## src/rtl/a0_trace_fifo_pkg.sv

```systemverilog
// Shared constants and entry type for the a0 trace FIFO.
// Optional feature macro: A0_TRACE_TIMESTAMP_EN (adds a timestamp to each entry).
package a0_trace_pkg;
  localparam int A0_TRACE_DATA_WIDTH = 32;
  localparam int A0_TRACE_DEPTH      = 8;
  localparam int A0_TRACE_TS_WIDTH   = 16;

  // Default-width view of one queued entry; the top rebuilds it at its own widths.
  typedef struct packed {
`ifdef A0_TRACE_TIMESTAMP_EN
    logic [A0_TRACE_TS_WIDTH-1:0]   ts;
`endif
    logic [A0_TRACE_DATA_WIDTH-1:0] data;
  } a0_trace_entry_t;
endpackage

```

## src/rtl/a0_trace_fifo_if.sv

```systemverilog
// Host-side stream of captured a0 values plus occupancy/overflow status.
// Optional feature macro: A0_TRACE_TIMESTAMP_EN (adds out_ts).
interface a0_trace_if #(
  parameter int DATA_WIDTH = 32,
  parameter int DEPTH      = 8,
  parameter int TS_WIDTH   = 16
);
  logic [DATA_WIDTH-1:0]    out_data;
  logic                     out_valid;
  logic                     out_ready;
  logic [$clog2(DEPTH):0]   count;
  logic                     overflow;
`ifdef A0_TRACE_TIMESTAMP_EN
  logic [TS_WIDTH-1:0]      out_ts;
`endif

  modport master (
    output out_data, out_valid, count, overflow,
`ifdef A0_TRACE_TIMESTAMP_EN
    output out_ts,
`endif
    input  out_ready
  );

  modport slave (
    input  out_data, out_valid, count, overflow,
`ifdef A0_TRACE_TIMESTAMP_EN
    input  out_ts,
`endif
    output out_ready
  );
endinterface

```

## src/rtl/a0_trace_fifo_sync_fifo.sv

```systemverilog
// First-word fall-through synchronous FIFO with an explicit occupancy counter.
// A push into a full FIFO is accepted only when a pop happens on the same edge.
module sync_fifo
  import a0_trace_pkg::*;
#(
  parameter type T     = a0_trace_entry_t,
  parameter int  DEPTH = A0_TRACE_DEPTH
) (
  input  logic                   clk,
  input  logic                   rst,
  input  logic                   push,
  input  logic                   pop,
  input  T                       wdata,
  output T                       rdata,
  output logic [$clog2(DEPTH):0] count,
  output logic                   full,
  output logic                   empty
);
  localparam int AW = $clog2(DEPTH);

  T              mem [DEPTH];
  logic [AW-1:0] wr_ptr, rd_ptr;
  logic          do_push, do_pop;

  assign empty   = (count == '0);
  assign full    = (count == (AW+1)'(DEPTH));
  assign do_pop  = pop && !empty;
  // When full, the slot being vacated by the pop is the one written.
  assign do_push = push && (!full || do_pop);
  assign rdata   = mem[rd_ptr];

  // Pointer and occupancy state; pointers wrap naturally at DEPTH.
  always_ff @(posedge clk) begin
    if (rst) begin
      wr_ptr <= '0;
      rd_ptr <= '0;
      count  <= '0;
    end else begin
      if (do_push) wr_ptr <= wr_ptr + 1'b1;
      if (do_pop)  rd_ptr <= rd_ptr + 1'b1;
      case ({do_push, do_pop})
        2'b10:   count <= count + 1'b1;
        2'b01:   count <= count - 1'b1;
        default: count <= count;
      endcase
    end
  end

  // Storage write; contents are don't-care after reset.
  always_ff @(posedge clk) begin
    if (!rst && do_push) mem[wr_ptr] <= wdata;
  end
endmodule

```

## src/rtl/a0_trace_fifo.sv

```systemverilog
// Captures every change of the CPU a0 register into a FIFO and streams the
// queued values to the host. Sticky overflow flags a dropped change.
// Optional feature macro: A0_TRACE_TIMESTAMP_EN (free-running cycle stamp per entry).
module a0_trace_fifo
  import a0_trace_pkg::*;
#(
  parameter int DATA_WIDTH = A0_TRACE_DATA_WIDTH,
  parameter int DEPTH      = A0_TRACE_DEPTH,
  parameter int TS_WIDTH   = A0_TRACE_TS_WIDTH
) (
  input  logic                  clk,
  input  logic                  rst,
  input  logic [DATA_WIDTH-1:0] a0,
  input  logic                  en,
  a0_trace_if.master            tr
);
  typedef struct packed {
`ifdef A0_TRACE_TIMESTAMP_EN
    logic [TS_WIDTH-1:0]   ts;
`endif
    logic [DATA_WIDTH-1:0] data;
  } entry_t;

  if (DEPTH < 2 || (DEPTH & (DEPTH - 1)) != 0 || TS_WIDTH < 1) begin : g_bad_cfg
    $error("a0_trace_fifo: DEPTH must be a power of two >= 2 and TS_WIDTH >= 1");
  end

  logic [DATA_WIDTH-1:0] last_a0;
  logic                  push, pop, full, empty, overflow_q;
  entry_t                wr_entry, rd_entry;

  assign push = en && (a0 != last_a0);
  assign pop  = !empty && tr.out_ready;

  // Previous-cycle a0, tracked unconditionally so gaps in en don't cause stale pushes.
  always_ff @(posedge clk) begin
    if (rst) last_a0 <= '0;
    else     last_a0 <= a0;
  end

  // Sticky flag: a change arrived while full and nothing left on the same edge.
  always_ff @(posedge clk) begin
    if (rst)                        overflow_q <= 1'b0;
    else if (push && full && !pop)  overflow_q <= 1'b1;
  end

`ifdef A0_TRACE_TIMESTAMP_EN
  logic [TS_WIDTH-1:0] ts_cnt;

  // Free-running cycle counter; wraps silently.
  always_ff @(posedge clk) begin
    if (rst) ts_cnt <= '0;
    else     ts_cnt <= ts_cnt + 1'b1;
  end
`endif

  // Assemble the entry written on a push.
  always_comb begin
    wr_entry      = '0;
    wr_entry.data = a0;
`ifdef A0_TRACE_TIMESTAMP_EN
    wr_entry.ts   = ts_cnt;
`endif
  end

  sync_fifo #(.T(entry_t), .DEPTH(DEPTH)) u_fifo (
    .clk   (clk),
    .rst   (rst),
    .push  (push),
    .pop   (pop),
    .wdata (wr_entry),
    .rdata (rd_entry),
    .count (tr.count),
    .full  (full),
    .empty (empty)
  );

  assign tr.out_data  = rd_entry.data;
  assign tr.out_valid = !empty;
  assign tr.overflow  = overflow_q;
`ifdef A0_TRACE_TIMESTAMP_EN
  assign tr.out_ts    = rd_entry.ts;
`endif
endmodule

```

## src/flat_wrapper.sv

```systemverilog
// flat-port wrapper written by rule: the top's interface ports become plain ports
module a0_trace_fifo_flat import a0_trace_pkg::*;
#(
  parameter int DATA_WIDTH = A0_TRACE_DATA_WIDTH,
  parameter int DEPTH      = A0_TRACE_DEPTH,
  parameter int TS_WIDTH   = A0_TRACE_TS_WIDTH
)
  (clk, rst, a0, en, tr_out_data, tr_out_valid, tr_count, tr_overflow, tr_out_ready);
  a0_trace_if #(.DATA_WIDTH(DATA_WIDTH), .DEPTH(DEPTH), .TS_WIDTH(TS_WIDTH)) tr_i ();
  input  logic clk;
  input  logic rst;
  input  logic [DATA_WIDTH-1:0] a0;
  input  logic en;
  output wire logic [$bits(tr_i.out_data)-1:0] tr_out_data;
  output wire logic [$bits(tr_i.out_valid)-1:0] tr_out_valid;
  output wire logic [$bits(tr_i.count)-1:0] tr_count;
  output wire logic [$bits(tr_i.overflow)-1:0] tr_overflow;
  input wire logic [$bits(tr_i.out_ready)-1:0] tr_out_ready;
  assign tr_out_data = tr_i.out_data;
  assign tr_out_valid = tr_i.out_valid;
  assign tr_count = tr_i.count;
  assign tr_overflow = tr_i.overflow;
  assign tr_i.out_ready = tr_out_ready;
  a0_trace_fifo #(.DATA_WIDTH(DATA_WIDTH), .DEPTH(DEPTH), .TS_WIDTH(TS_WIDTH)) u_core (.clk(clk), .rst(rst), .a0(a0), .en(en), .tr(tr_i));
endmodule
```

## config.mk

```make
export PLATFORM = ihp-sg13g2
export DESIGN_NAME = a0_trace_fifo_flat
export DESIGN_NICKNAME = d
export VERILOG_FILES = /design/src/rtl/a0_trace_fifo_pkg.sv /design/src/rtl/a0_trace_fifo_if.sv /design/src/rtl/a0_trace_fifo_sync_fifo.sv /design/src/rtl/a0_trace_fifo.sv /design/src/flat_wrapper.sv
export SDC_FILE = /design/constraint.sdc
export NUM_CORES = 1
export LEC_CHECK = 0
export CORE_ASPECT_RATIO = 1.5
export CORE_MARGIN = 17
export CORE_UTILIZATION = 50
export CTS_CLUSTER_SIZE = 7
export DETAILED_ROUTE_END_ITERATION = 8
export DONT_BUFFER_PORTS = 1
export GPL_TIMING_DRIVEN = 1
export PLACE_DENSITY = 0.69
export SETUP_SLACK_MARGIN = 0.2
export SYNTH_ARGS = -nofsm -noshare
export SYNTH_HDL_FRONTEND = slang
export SYNTH_SLANG_ARGS = --single-unit
```

## constraint.sdc

```tcl
create_clock -name clk -period 2.5 [get_ports clk]
set_clock_uncertainty 0.2 [all_clocks]
set_input_delay 0.25 -clock clk [delete_from_list [all_inputs] [get_ports clk]]
set_output_delay 0.25 -clock clk [all_outputs]
set_load 0.02 [all_outputs]
```

==> results.sh, run 1 <==
export IMPL_rsz0062_at_grt="true"
export IMPL_setup_violations_final=0
export IMPL_r2r_start="u_core.u_fifo.count[1]"
export IMPL_use_metal3_pct=13.0
export IMPL_synth_xor_area_share_pct=2.01
export IMPL_muxShareOfSynthArea_pct=30.1
export IMPL_fp_dieW_um=220
export IMPL_core_um2=51300
export IMPL_max_vdd_ir_drop_uv=4860
export IMPL_ys_top_cells_by_count="dfrbpq_1, mux2_1, mux4_1"
export IMPL_dp_cells=1177
export IMPL_remaining_drc_errors=0
export IMPL_cap_violations=0
export IMPL_r2r_cells=8
export IMPL_drt_iter0_drc=322
export IMPL_period_share_pct=86.0
export IMPL_end_kind="output port"
export IMPL_cts_buffers=53
export IMPL_rows=73
export IMPL_synth_cell_area_um2=26000
export IMPL_synthToLayoutAreaGrowth_pct=16.8
export IMPL_r2r_slack_ns=0.43
export IMPL_clock_path_buffers=3
export IMPL_gr_usage_metal2_pct=22.4
export IMPL_syn_mean_instance_area_um2=29.3
export IMPL_vias=7830
export IMPL_worst_pin_slew_ns=0.457
export IMPL_regArea_um2=14800
export IMPL_clock_sinks=302
export IMPL_ys_warn_count=1
export IMPL_synth_top_cells_by_area="dfrbpq_1, mux2_1, mux4_1"
export IMPL_metal4_usage_pct=0.107
export IMPL_fill_cells=2418
export IMPL_layout_nets=1344
export IMPL_yosysMostFrequentCell="dfrbpq_1"
export IMPL_die_h_um=313
export IMPL_syn_inst=886
export IMPL_synthSimpleGateAreaFrac_pct=3.37
export IMPL_globalplace_congestion=0.473
export IMPL_status="complete, no violations"
export IMPL_hold_depth=3
export IMPL_critPathKind="reg -> out"
export IMPL_grt_start_max_net_pins=49
export IMPL_clkLatencyLatePin_ns=0.32
export IMPL_dp_hpwl_um=30100
export IMPL_p_per_area_nw_per_um2=493
export IMPL_ys_types=33
export IMPL_worstPathRequired_ns=2.05
export IMPL_ant_nets=0
export IMPL_wirelength_um=45800
export IMPL_finalMaxSlewViolations=0
export IMPL_min_from="tr_out_ready"
export IMPL_reg2reg_to="u_core.u_fifo.mem[7][5]"
export IMPL_port_buffers=0
export IMPL_die_area_um2=68900
export IMPL_stdcell_count=1316
export IMPL_yosysTopAreaCell="dfrbpq_1"
export IMPL_hold_class="in -> reg"
export IMPL_multi_input_area_um2=9310
export IMPL_synth_comb_area_leader="multiplexers"
export IMPL_grtUsageTotal_pct=8.64
export IMPL_fin_setup_tns_ns=0
export IMPL_post_drt_via_cell_ratio=5.95
export IMPL_grt_pass1_wl_um=66300
export IMPL_startpoint_type="flip-flop"
export IMPL_ys_seq_area_share_pct=57.0
export IMPL_antenna_found_initial=2
export IMPL_firstDrtPassIters=5
export IMPL_drv_fanout=0
export IMPL_clk_pin_slew_worst_paths_ns=0.02
export IMPL_crit_arrival_ns=1.70
export IMPL_gr_max_usage_layer="Metal2"
export IMPL_synth_main_ff_cell="dfrbpq_1"
export IMPL_io_pins=74
export IMPL_post_route_min_period_ns=2.15
export IMPL_tap_cells=0
export IMPL_finalHoldViolCount=0
export IMPL_worstHoldEndpoint="u_core.u_fifo.count[0]"
export IMPL_drive_gt1_share_pct=8.46
export IMPL_maxSlewHeadroom_pct=81.8
export IMPL_initial_utilization_pct=50.7
export IMPL_cts_root_buf="buf_8"
export IMPL_fmax_mhz=465
export IMPL_ctsHtreeMaxLevel=3
export IMPL_tritoncts="built"
export IMPL_synth_compound_area_share_pct=0.335
export IMPL_wl_per_cell_um=34.8
export IMPL_crit_fanout=8
export IMPL_grt_ovfl_total=0
export IMPL_grt_pass1_vias=8343
export IMPL_ys_seq_elements=302
export IMPL_synth_top_cell_area_share_pct=57.0
export IMPL_leakage_nw=1530
-- repair_timing --
item,in CTS,in global routing
hold buffers,35,0
setup buffers,0,2
hold endpoints to repair,302,0
resized for setup,0,1
endpoints found under the setup margin,0,23
-- state kept, by name (all words and copies together) (netlist names), named ones only --
signal	flops
u_core.u_fifo.mem	256
u_core.last_a0	32
u_core.u_fifo.rd_ptr	3
u_core.u_fifo.count	4
u_core.u_fifo.wr_ptr	3
u_core.tr.overflow	1
-- worst max path at each step --
stage | startpoint | endpoint | slack (ns) | depth (start not counted)
finish | flip-flop | tr_out_data[22] | 0.35 | 4
global route | flip-flop | tr_out_data[18] | 0.20 | 4
CTS | flip-flop | tr_out_data[23] | 0.26 | 4
detailed placement | a0[11] | u_core.u_fifo.mem[0][1] | 0.29 | 8
global placement | a0[11] | u_core.u_fifo.mem[0][18] | 0.35 | 8
floorplan | u_core.u_fifo.count[0] | u_core.u_fifo.mem[4][10] | 0.78 | 9
-- area by class of cell --
cell class	instances	share of cell area [%]
multi-input combinational	489	30.7
antenna	4	0.0718
inverter	5	0.0898
timing repair buffer	155	5.06
tie	302	7.23
clock inverter	1	0.0180
clock buffer	58	8.03
sequential	302	48.8
-- logic make-up (layout without fill, tap and decap cells) --
family,Yosys count,count (layout)
other,1,306
buffers and inverters,94,219
AOI/OAI and AO/OA,8,8
DFF,302,302
xor gates and xnor gates,36,36
muxes,360,360
and+or+nand+nor,85,85
-- worst max-delay path, stage by stage, from the launching register on --
cell,delay [ns]
dfrbpq_1,0.36
buf_2,0.25
buf_2,0.26
mux4_1,0.31
mux2_1,0.20
-- power by group --
group | internal, W | total, W | switching, W
sequential | 0.00777 | 0.00812 | 0.000354
clock | 0.00309 | 0.00459 | 0.00150
combinational | 0.00123 | 0.00222 | 0.000997
total | 0.0121 | 0.0149 | 0.00285
-- layer usage --
layer	wire, µm	up-vias
Metal5	67	-
Metal4	766	3
Metal3	19100	86
Metal2	25900	3658
Metal1	-	4083
-- stage by stage --
step | util, % | hold WS [ns] | setup WS (ns) | power, W | instance area, µm²
final | 59.2 | 0.0563 | 0.350 | 0.0149 | 30300
after global routing | 59.2 | 0.0279 | 0.199 | 0.0154 | 30300
after CTS | 58.5 | 0.0190 | 0.259 | 0.0150 | 30000
after detailed placement | 52.6 | 0.109 | 0.288 | 0.0103 | 27000
after global placement | 52.6 | 0.108 | 0.347 | 0.0103 | 27000
after floorplan | - | 0.0985 | 0.783 | 0.00991 | 28200
-- cells in the final DEF, fill, tap and decap left out, drive strengths merged, types with 4 or more instances in the layout --
| master | instances |
|---|---|
| antennanp | 4 |
| buf | 178 |
| dfrbpq | 302 |
| dlygate4sd3 | 35 |
| inv | 6 |
| mux2 | 296 |
| mux4 | 64 |
| nand2 | 7 |
| nand3 | 4 |
| nand4 | 11 |
| nor2 | 10 |
| nor2b | 37 |
| nor4 | 6 |
| tiehi | 302 |
| xnor2 | 34 |
Power figures use the tool's default switching activity.
==> run 2, diff against run 1 <==
--- a/config.mk
+++ b/config.mk
@@ -12,6 +12,7 @@
 export DETAILED_ROUTE_END_ITERATION = 8
 export DONT_BUFFER_PORTS = 1
 export GPL_TIMING_DRIVEN = 1
+export MAX_ROUTING_LAYER = Metal4
 export PLACE_DENSITY = 0.69
 export SETUP_SLACK_MARGIN = 0.2
 export SYNTH_ARGS = -nofsm -noshare
==> run 2 against run 1 <==
  * First-iteration DRC count grew 0.31%
  * Hold slack lost 0.0038 ns
  * Total power is essentially flat
  * Largest cell class unchanged
  * Largest power group unchanged
==> results.sh, run 2 (same netlist as run 1, synthesis figures left out) <==
export IMPL_tritoncts="built"
export IMPL_post_place_ws_ns=0.288
export IMPL_top_regs="u_core.u_fifo.mem: 256 flops, u_core.last_a0: 32 flops, u_core.u_fifo.count: 4 flops"
export IMPL_vias=7715
export IMPL_remaining_drc_errors=0
export IMPL_port_buffers=0
export IMPL_setup_slack_ns=0.440
export IMPL_p_seq_share_pct=54.4
export IMPL_grtUsageTotal_pct=11.9
export IMPL_status="complete, no violations"
export IMPL_worstHoldEndpoint="u_core.u_fifo.count[0]"
export IMPL_ant_nets=0
export IMPL_cap_violations=0
export IMPL_intPower_w=0.0121
export IMPL_reg2reg_to="u_core.u_fifo.mem[6][18]"
export IMPL_critical_path_top_delay_family="simple AND/OR/NAND/NOR gates"
export IMPL_maxSlewHeadroom_pct=81.5
export IMPL_dp_cells=1177
export IMPL_finalHoldViolCount=0
export IMPL_end_kind="flip-flop"
export IMPL_clk_pin_slew_worst_paths_ns=0.02
export IMPL_critPathBufInv=2
export IMPL_critPathKind="reg -> reg"
export IMPL_cpPeakStageDelay_ns=0.29
export IMPL_antenna_cells=0
export IMPL_startpoint_type="flip-flop"
export IMPL_ctsHtreeMaxLevel=3
export IMPL_grt_pass1_wl_um=66400
export IMPL_drt_iter0_drc=323
export IMPL_grt_start_max_net_pins=49
export IMPL_cts_root_buf="buf_8"
export IMPL_post_route_min_period_ns=2.06
export IMPL_fill_cells=2415
export IMPL_clkLatencyLatePin_ns=0.32
export IMPL_p_sw_w=0.00285
export IMPL_core_um2=51300
export IMPL_crit_arrival_ns=2.06
export IMPL_max_vdd_ir_drop_uv=4400
export IMPL_stdcell_count=1312
export IMPL_die_area_um2=68900
export IMPL_clock_sinks=302
export IMPL_largest_register="u_core.u_fifo.mem"
export IMPL_worstPathRequired_ns=2.50
export IMPL_cts_buffers=53
export IMPL_p_per_area_nw_per_um2=493
export IMPL_finalMaxSlewViolations=0
export IMPL_firstDrtPassIters=4
export IMPL_setup_violations_final=0
export IMPL_r2r_slack_ns=0.44
export IMPL_tap_cells=0
export IMPL_min_from="tr_out_ready"
export IMPL_hold_depth=3
export IMPL_fin_area_um2=30300
export IMPL_worst_pin_slew_ns=0.464
export IMPL_initial_utilization_pct=50.7
export IMPL_crit_slowest_cell="nand4_1"
export IMPL_rsz0062_at_grt="false"
export IMPL_drv_fanout=0
export IMPL_antenna_found_initial=2
export IMPL_final_common_cell="tiehi"
export IMPL_fmax_mhz=486
export IMPL_grt_ovfl_total=0
export IMPL_pwr_share_comb_pct=14.9
export IMPL_fin_setup_tns_ns=0
export IMPL_fp_dieW_um=220
export IMPL_globalplace_congestion=0.582
export IMPL_wl_per_cell_um=34.8
export IMPL_placed_cell_area_um2=27000
export IMPL_swShare_pct=19.1
export IMPL_io_pins=74
export IMPL_drive_gt1_share_pct=8.54
export IMPL_p_clk_share_pct=30.8
export IMPL_clock_path_buffers=3
export IMPL_r2r_cells=8
export IMPL_hold_class="in -> reg"
export IMPL_wirelength_um=45700
export IMPL_largest_reg_flops=256
export IMPL_mostFrequentLayoutCells="tiehi, dfrbpq_1, mux2_1, buf_1, mux4_1"
export IMPL_post_drt_via_cell_ratio=5.88
export IMPL_period_share_pct=82.4
export IMPL_r2r_start="u_core.last_a0[10]"
export IMPL_leakage_nw=1540
export IMPL_rows=73
export IMPL_die_h_um=313
export IMPL_dp_hpwl_um=30100
export IMPL_grt_pass1_vias=8403
export IMPL_cp_cell_sequence="xnor2_1, nand4_1, nor4_2, a21o_2, nor4_2, buf_1, buf_1, mux2_1"
export IMPL_synthToLayoutAreaGrowth_pct=16.7
export IMPL_layout_nets=1344
export IMPL_crit_fanout=8
export IMPL_hold_ws_ns=0.0525
-- run 2: cell types whose count changed in the layout (fill, tap and decap cells not counted) --
cell | before | now
antennanp | 4 | 0
dfrbpq_1 | 302 | 301
dfrbpq_2 | 0 | 1
-- run 2: cell type report --
cell class / count / area [µm²] / share of cell area, %
Tie cell: 302 / 2190 / 7.23
Multi-Input combinational cell: 489 / 9310 / 30.7
Clock buffer: 58 / 2430 / 8.03
Sequential cell: 302 / 14800 / 48.8
Timing Repair Buffer: 155 / 1530 / 5.07
Inverter: 5 / 27.2 / 0.0898
Clock inverter: 1 / 5.44 / 0.0180
-- run 2: through the flow --
stage,power [W],util (%)
2_1_floorplan,0.00991,-
3_3_place_gp,0.0103,52.6
3_5_place_dp,0.0103,52.6
4_1_cts,0.0150,58.5
5_1_grt,0.0154,59.1
6_report,0.0149,59.1
-- run 2: layer usage --
metal   routed length, µm  up-vias  global-route usage [%]
Metal5                  0        -                       -
Metal4                923        0                   0.107
Metal3              19100       91                    13.0
Metal2              25700     3552                    22.4
Metal1                  -     4072                       -
-- run 2: power groups by stage --
stage | registers, W | clock network [W] | logic (W)
after floorplan | 0.00802 | 0 | 0.00189
after global placement | 0.00816 | 0 | 0.00211
after detailed placement | 0.00818 | 0 | 0.00213
after CTS | 0.00813 | 0.00462 | 0.00224
after global routing | 0.00820 | 0.00479 | 0.00243
final | 0.00812 | 0.00459 | 0.00222
-- run 2: how the worst max path moves through the flow --
stage                           startpoint                  endpoint  slack, ns  cells past startpoint
floorplan           u_core.u_fifo.count[0]  u_core.u_fifo.mem[4][10]       0.78                      9
global placement                    a0[11]  u_core.u_fifo.mem[0][18]       0.35                      8
detailed placement                  a0[11]   u_core.u_fifo.mem[0][1]       0.29                      8
CTS                              flip-flop           tr_out_data[23]       0.26                      4
global route            u_core.last_a0[11]  u_core.u_fifo.mem[6][21]       0.29                      8
finish                  u_core.last_a0[10]  u_core.u_fifo.mem[6][18]       0.44                      8
-- run 2: tightest hold or removal path: cells and delay by family --
kind / cells / cell delay (ns)
multiplexers: 2 / 0.21
AND/OR/NAND/NOR: 1 / 0.05
-- run 2: repair_timing --
item | CTS | global route
resized for setup | 0 | 2
hold endpoints to repair | 302 | 0
setup endpoints to repair | 0 | 25
setup buffers | 0 | 2
hold buffers | 35 | 0
==> run 3, diff against run 2 <==
==> constraint.sdc (replaced) <==
create_clock -name clk -period 2.05 [get_ports clk]
set_clock_uncertainty 0.2 [all_clocks]
set_input_delay 0.205 -clock clk [delete_from_list [all_inputs] [get_ports clk]]
set_output_delay 0.205 -clock clk [all_outputs]
set_load 0.02 [all_outputs]
==> run 3 against run 2 <==
  * The run now ends with hold timing unresolved
  * Worst setup slack worse by 0.21 ns
  * Sequential power up 22%
  * Hold slack worse by 0.23 ns
  * Clock-buffer cell count unchanged
  * Register-to-register slack worse by 0.21 ns
  * Non-clock buffer count up 18
  * Critical path type unchanged
  * Flip-flop and latch count unchanged
  * Cell area up 1.2%
  * Global-route usage down 0.17 points
  * Core utilization up 0.72 points
  * Die area unchanged
==> results.sh, run 3 (same netlist as run 1, synthesis figures left out) <==
export IMPL_fmax_mhz=551
export IMPL_failed_checks="hold timing"
export IMPL_rows=73
export IMPL_die_h_um=313
export IMPL_io_pins=74
export IMPL_dp_hpwl_um=29700
export IMPL_wl_metal3_um=18500
export IMPL_drv_fanout=0
export IMPL_crit_fanout=8
export IMPL_clock_path_buffers=3
export IMPL_post_route_min_period_ns=1.82
export IMPL_power_w=0.0182
export IMPL_setup_violations_final=0
export IMPL_antenna_found_initial=0
export IMPL_remaining_drc_errors=0
export IMPL_grtUsageTotal_pct=11.8
export IMPL_layout_nets=1362
export IMPL_hold_ws_ns=-0.180
export IMPL_p_seq_share_pct=54.1
export IMPL_end_kind="flip-flop"
export IMPL_globalplace_congestion=0.584
export IMPL_final_core_util_pct=59.8
export IMPL_status="complete, but fails checks"
export IMPL_worst_pin_slew_ns=0.376
export IMPL_grt_ovfl_total=0
export IMPL_period_share_pct=88.5
export IMPL_drt_iter0_drc=396
export IMPL_cts_buffers=53
export IMPL_mostFrequentLayoutCells="dfrbpq_1, tiehi, mux2_1, buf_1, mux4_1"
export IMPL_finalHoldViolCount=8
export IMPL_grt_start_max_net_pins=49
export IMPL_initial_utilization_pct=50.7
export IMPL_drive_gt1_share_pct=10.7
export IMPL_cts_root_buf="buf_8"
export IMPL_clkLatencyLatePin_ns=0.32
export IMPL_dp_cells=1184
export IMPL_crit_arrival_ns=1.81
export IMPL_ctsHtreeMaxLevel=3
export IMPL_synthToLayoutAreaGrowth_pct=18.1
export IMPL_fill_cells=2392
export IMPL_vias=7804
export IMPL_worstPathRequired_ns=2.05
export IMPL_pwr_share_comb_pct=15.3
export IMPL_maxSlewHeadroom_pct=85.0
export IMPL_intPower_w=0.0148
export IMPL_top_regs="u_core.u_fifo.mem: 256 flops, u_core.last_a0: 32 flops, u_core.u_fifo.count: 4 flops"
export IMPL_largest_reg_flops=256
export IMPL_core_um2=51300
export IMPL_finalMaxSlewViolations=0
export IMPL_wl_per_cell_um=33.6
export IMPL_critPathKind="reg -> reg"
export IMPL_max_vdd_ir_drop_uv=7220
export IMPL_grt_pass1_vias=8573
export IMPL_p_clk_share_pct=30.6
export IMPL_p_sw_w=0.00347
export IMPL_clk_pin_slew_worst_paths_ns=0.02
export IMPL_grt_pass1_wl_um=66200
export IMPL_wl_metal4_um=1200
export IMPL_startpoint_type="flip-flop"
export IMPL_metal2_length_um=25100
export IMPL_fp_dieW_um=220
export IMPL_post_drt_via_cell_ratio=5.85
export IMPL_ant_nets=0
export IMPL_largest_register="u_core.u_fifo.mem"
export IMPL_port_buffers=0
export IMPL_stdcell_count=1333
export IMPL_firstDrtPassIters=4
export IMPL_die_area_um2=68900
export IMPL_rsz0062_at_grt="true"
export IMPL_hold_class="in -> reg"
export IMPL_leakage_nw=1520
export IMPL_swShare_pct=19.0
export IMPL_wirelength_um=44800
export IMPL_tap_cells=0
export IMPL_cap_violations=0
export IMPL_tritoncts="built"
export IMPL_clock_sinks=302
export IMPL_p_per_area_nw_per_um2=595
==> run 3: cell count changes in the layout (fill, tap and decap cells not counted), sizes merged <==
| cell | change |
|---|---|
| antennanp | +3 |
| dlygate4sd3 | +3 |
| buf | +15 |
==> run 3: stage by stage <==
step	hold slack [ns]	cell area [µm²]	setup TNS, ns	setup slack (ns)
after detailed placement	0.0852	27100	-0.963	-0.0690
final	-0.180	30700	0	0.235
after global placement	0.0817	27100	-1.75	-0.108
after CTS	-0.208	30300	0	0.164
after global routing	-0.220	30700	0	0.152
after floorplan	0.0985	28200	0	0.333
==> run 3: path summary, 6_finish.rpt <==
check	start	to	slack (ns)	depth (start not counted)
max	u_core.last_a0[15]	u_core.u_fifo.mem[5][6]	0.23	8
min	a0[6]	u_core.u_fifo.mem[3][6]	-0.18	1
max reg2reg	u_core.last_a0[15]	u_core.u_fifo.mem[5][6]	0.23	8
min reg2reg	u_core.u_fifo.mem[7][16]	u_core.u_fifo.mem[7][16]	0.11	1
==> run 3: power by group through the flow <==
stage	Combinational (W)	Sequential, W	Clock [W]
after floorplan	0.00231	0.00979	0
after global placement	0.00265	0.00993	0
after detailed placement	0.00268	0.00995	0
after CTS	0.00281	0.00989	0.00562
after global routing	0.00304	0.00997	0.00585
final	0.00279	0.00988	0.00558
==> run 3: area by class of cell <==
class                           instances  area, µm²  share of cell area, %
Tie cell                              302       2190                   7.15
Multi-Input combinational cell        489       9320                   30.4
Sequential cell                       302      14800                   48.2
Antenna cell                            3       16.3                 0.0532
Inverter                                5       27.2                 0.0887
Clock inverter                          1       5.44                 0.0177
Clock buffer                           58       2430                   7.94
Timing Repair Buffer                  173       1890                   6.15
==> run 3: timing repair <==
| item | 4_1_cts | 5_1_grt |
|---|---|---|
| pin swaps | 8 | 5 |
| hold buffers | 37 | 1 |
| hold endpoints to repair | 302 | 16 |
| setup buffers | 12 | 1 |
| cloned | 0 | 0 |
| setup endpoints to repair | 220 | 187 |
| resized for setup | 16 | 26 |
==> run 3: worst max-delay path, cell delays in order (launching register included) <==
cell	delay (ns)
dfrbpq_1	0.18
xnor2_1	0.09
nand4_1	0.21
nor4_2	0.18
a21o_2	0.16
buf_2	0.11
or4_1	0.18
buf_4	0.20
mux2_1	0.18
==> run 3: routing by layer <==
metal   vias to the layer above  global-route usage (%)  part of all wire, %
Metal3                       81                    12.8                   41
Metal2                     3623                    22.0                   56
Metal1                     4100                       -                    -
Metal5                        -                       -                    0
Metal4                        0                   0.195                  2.7
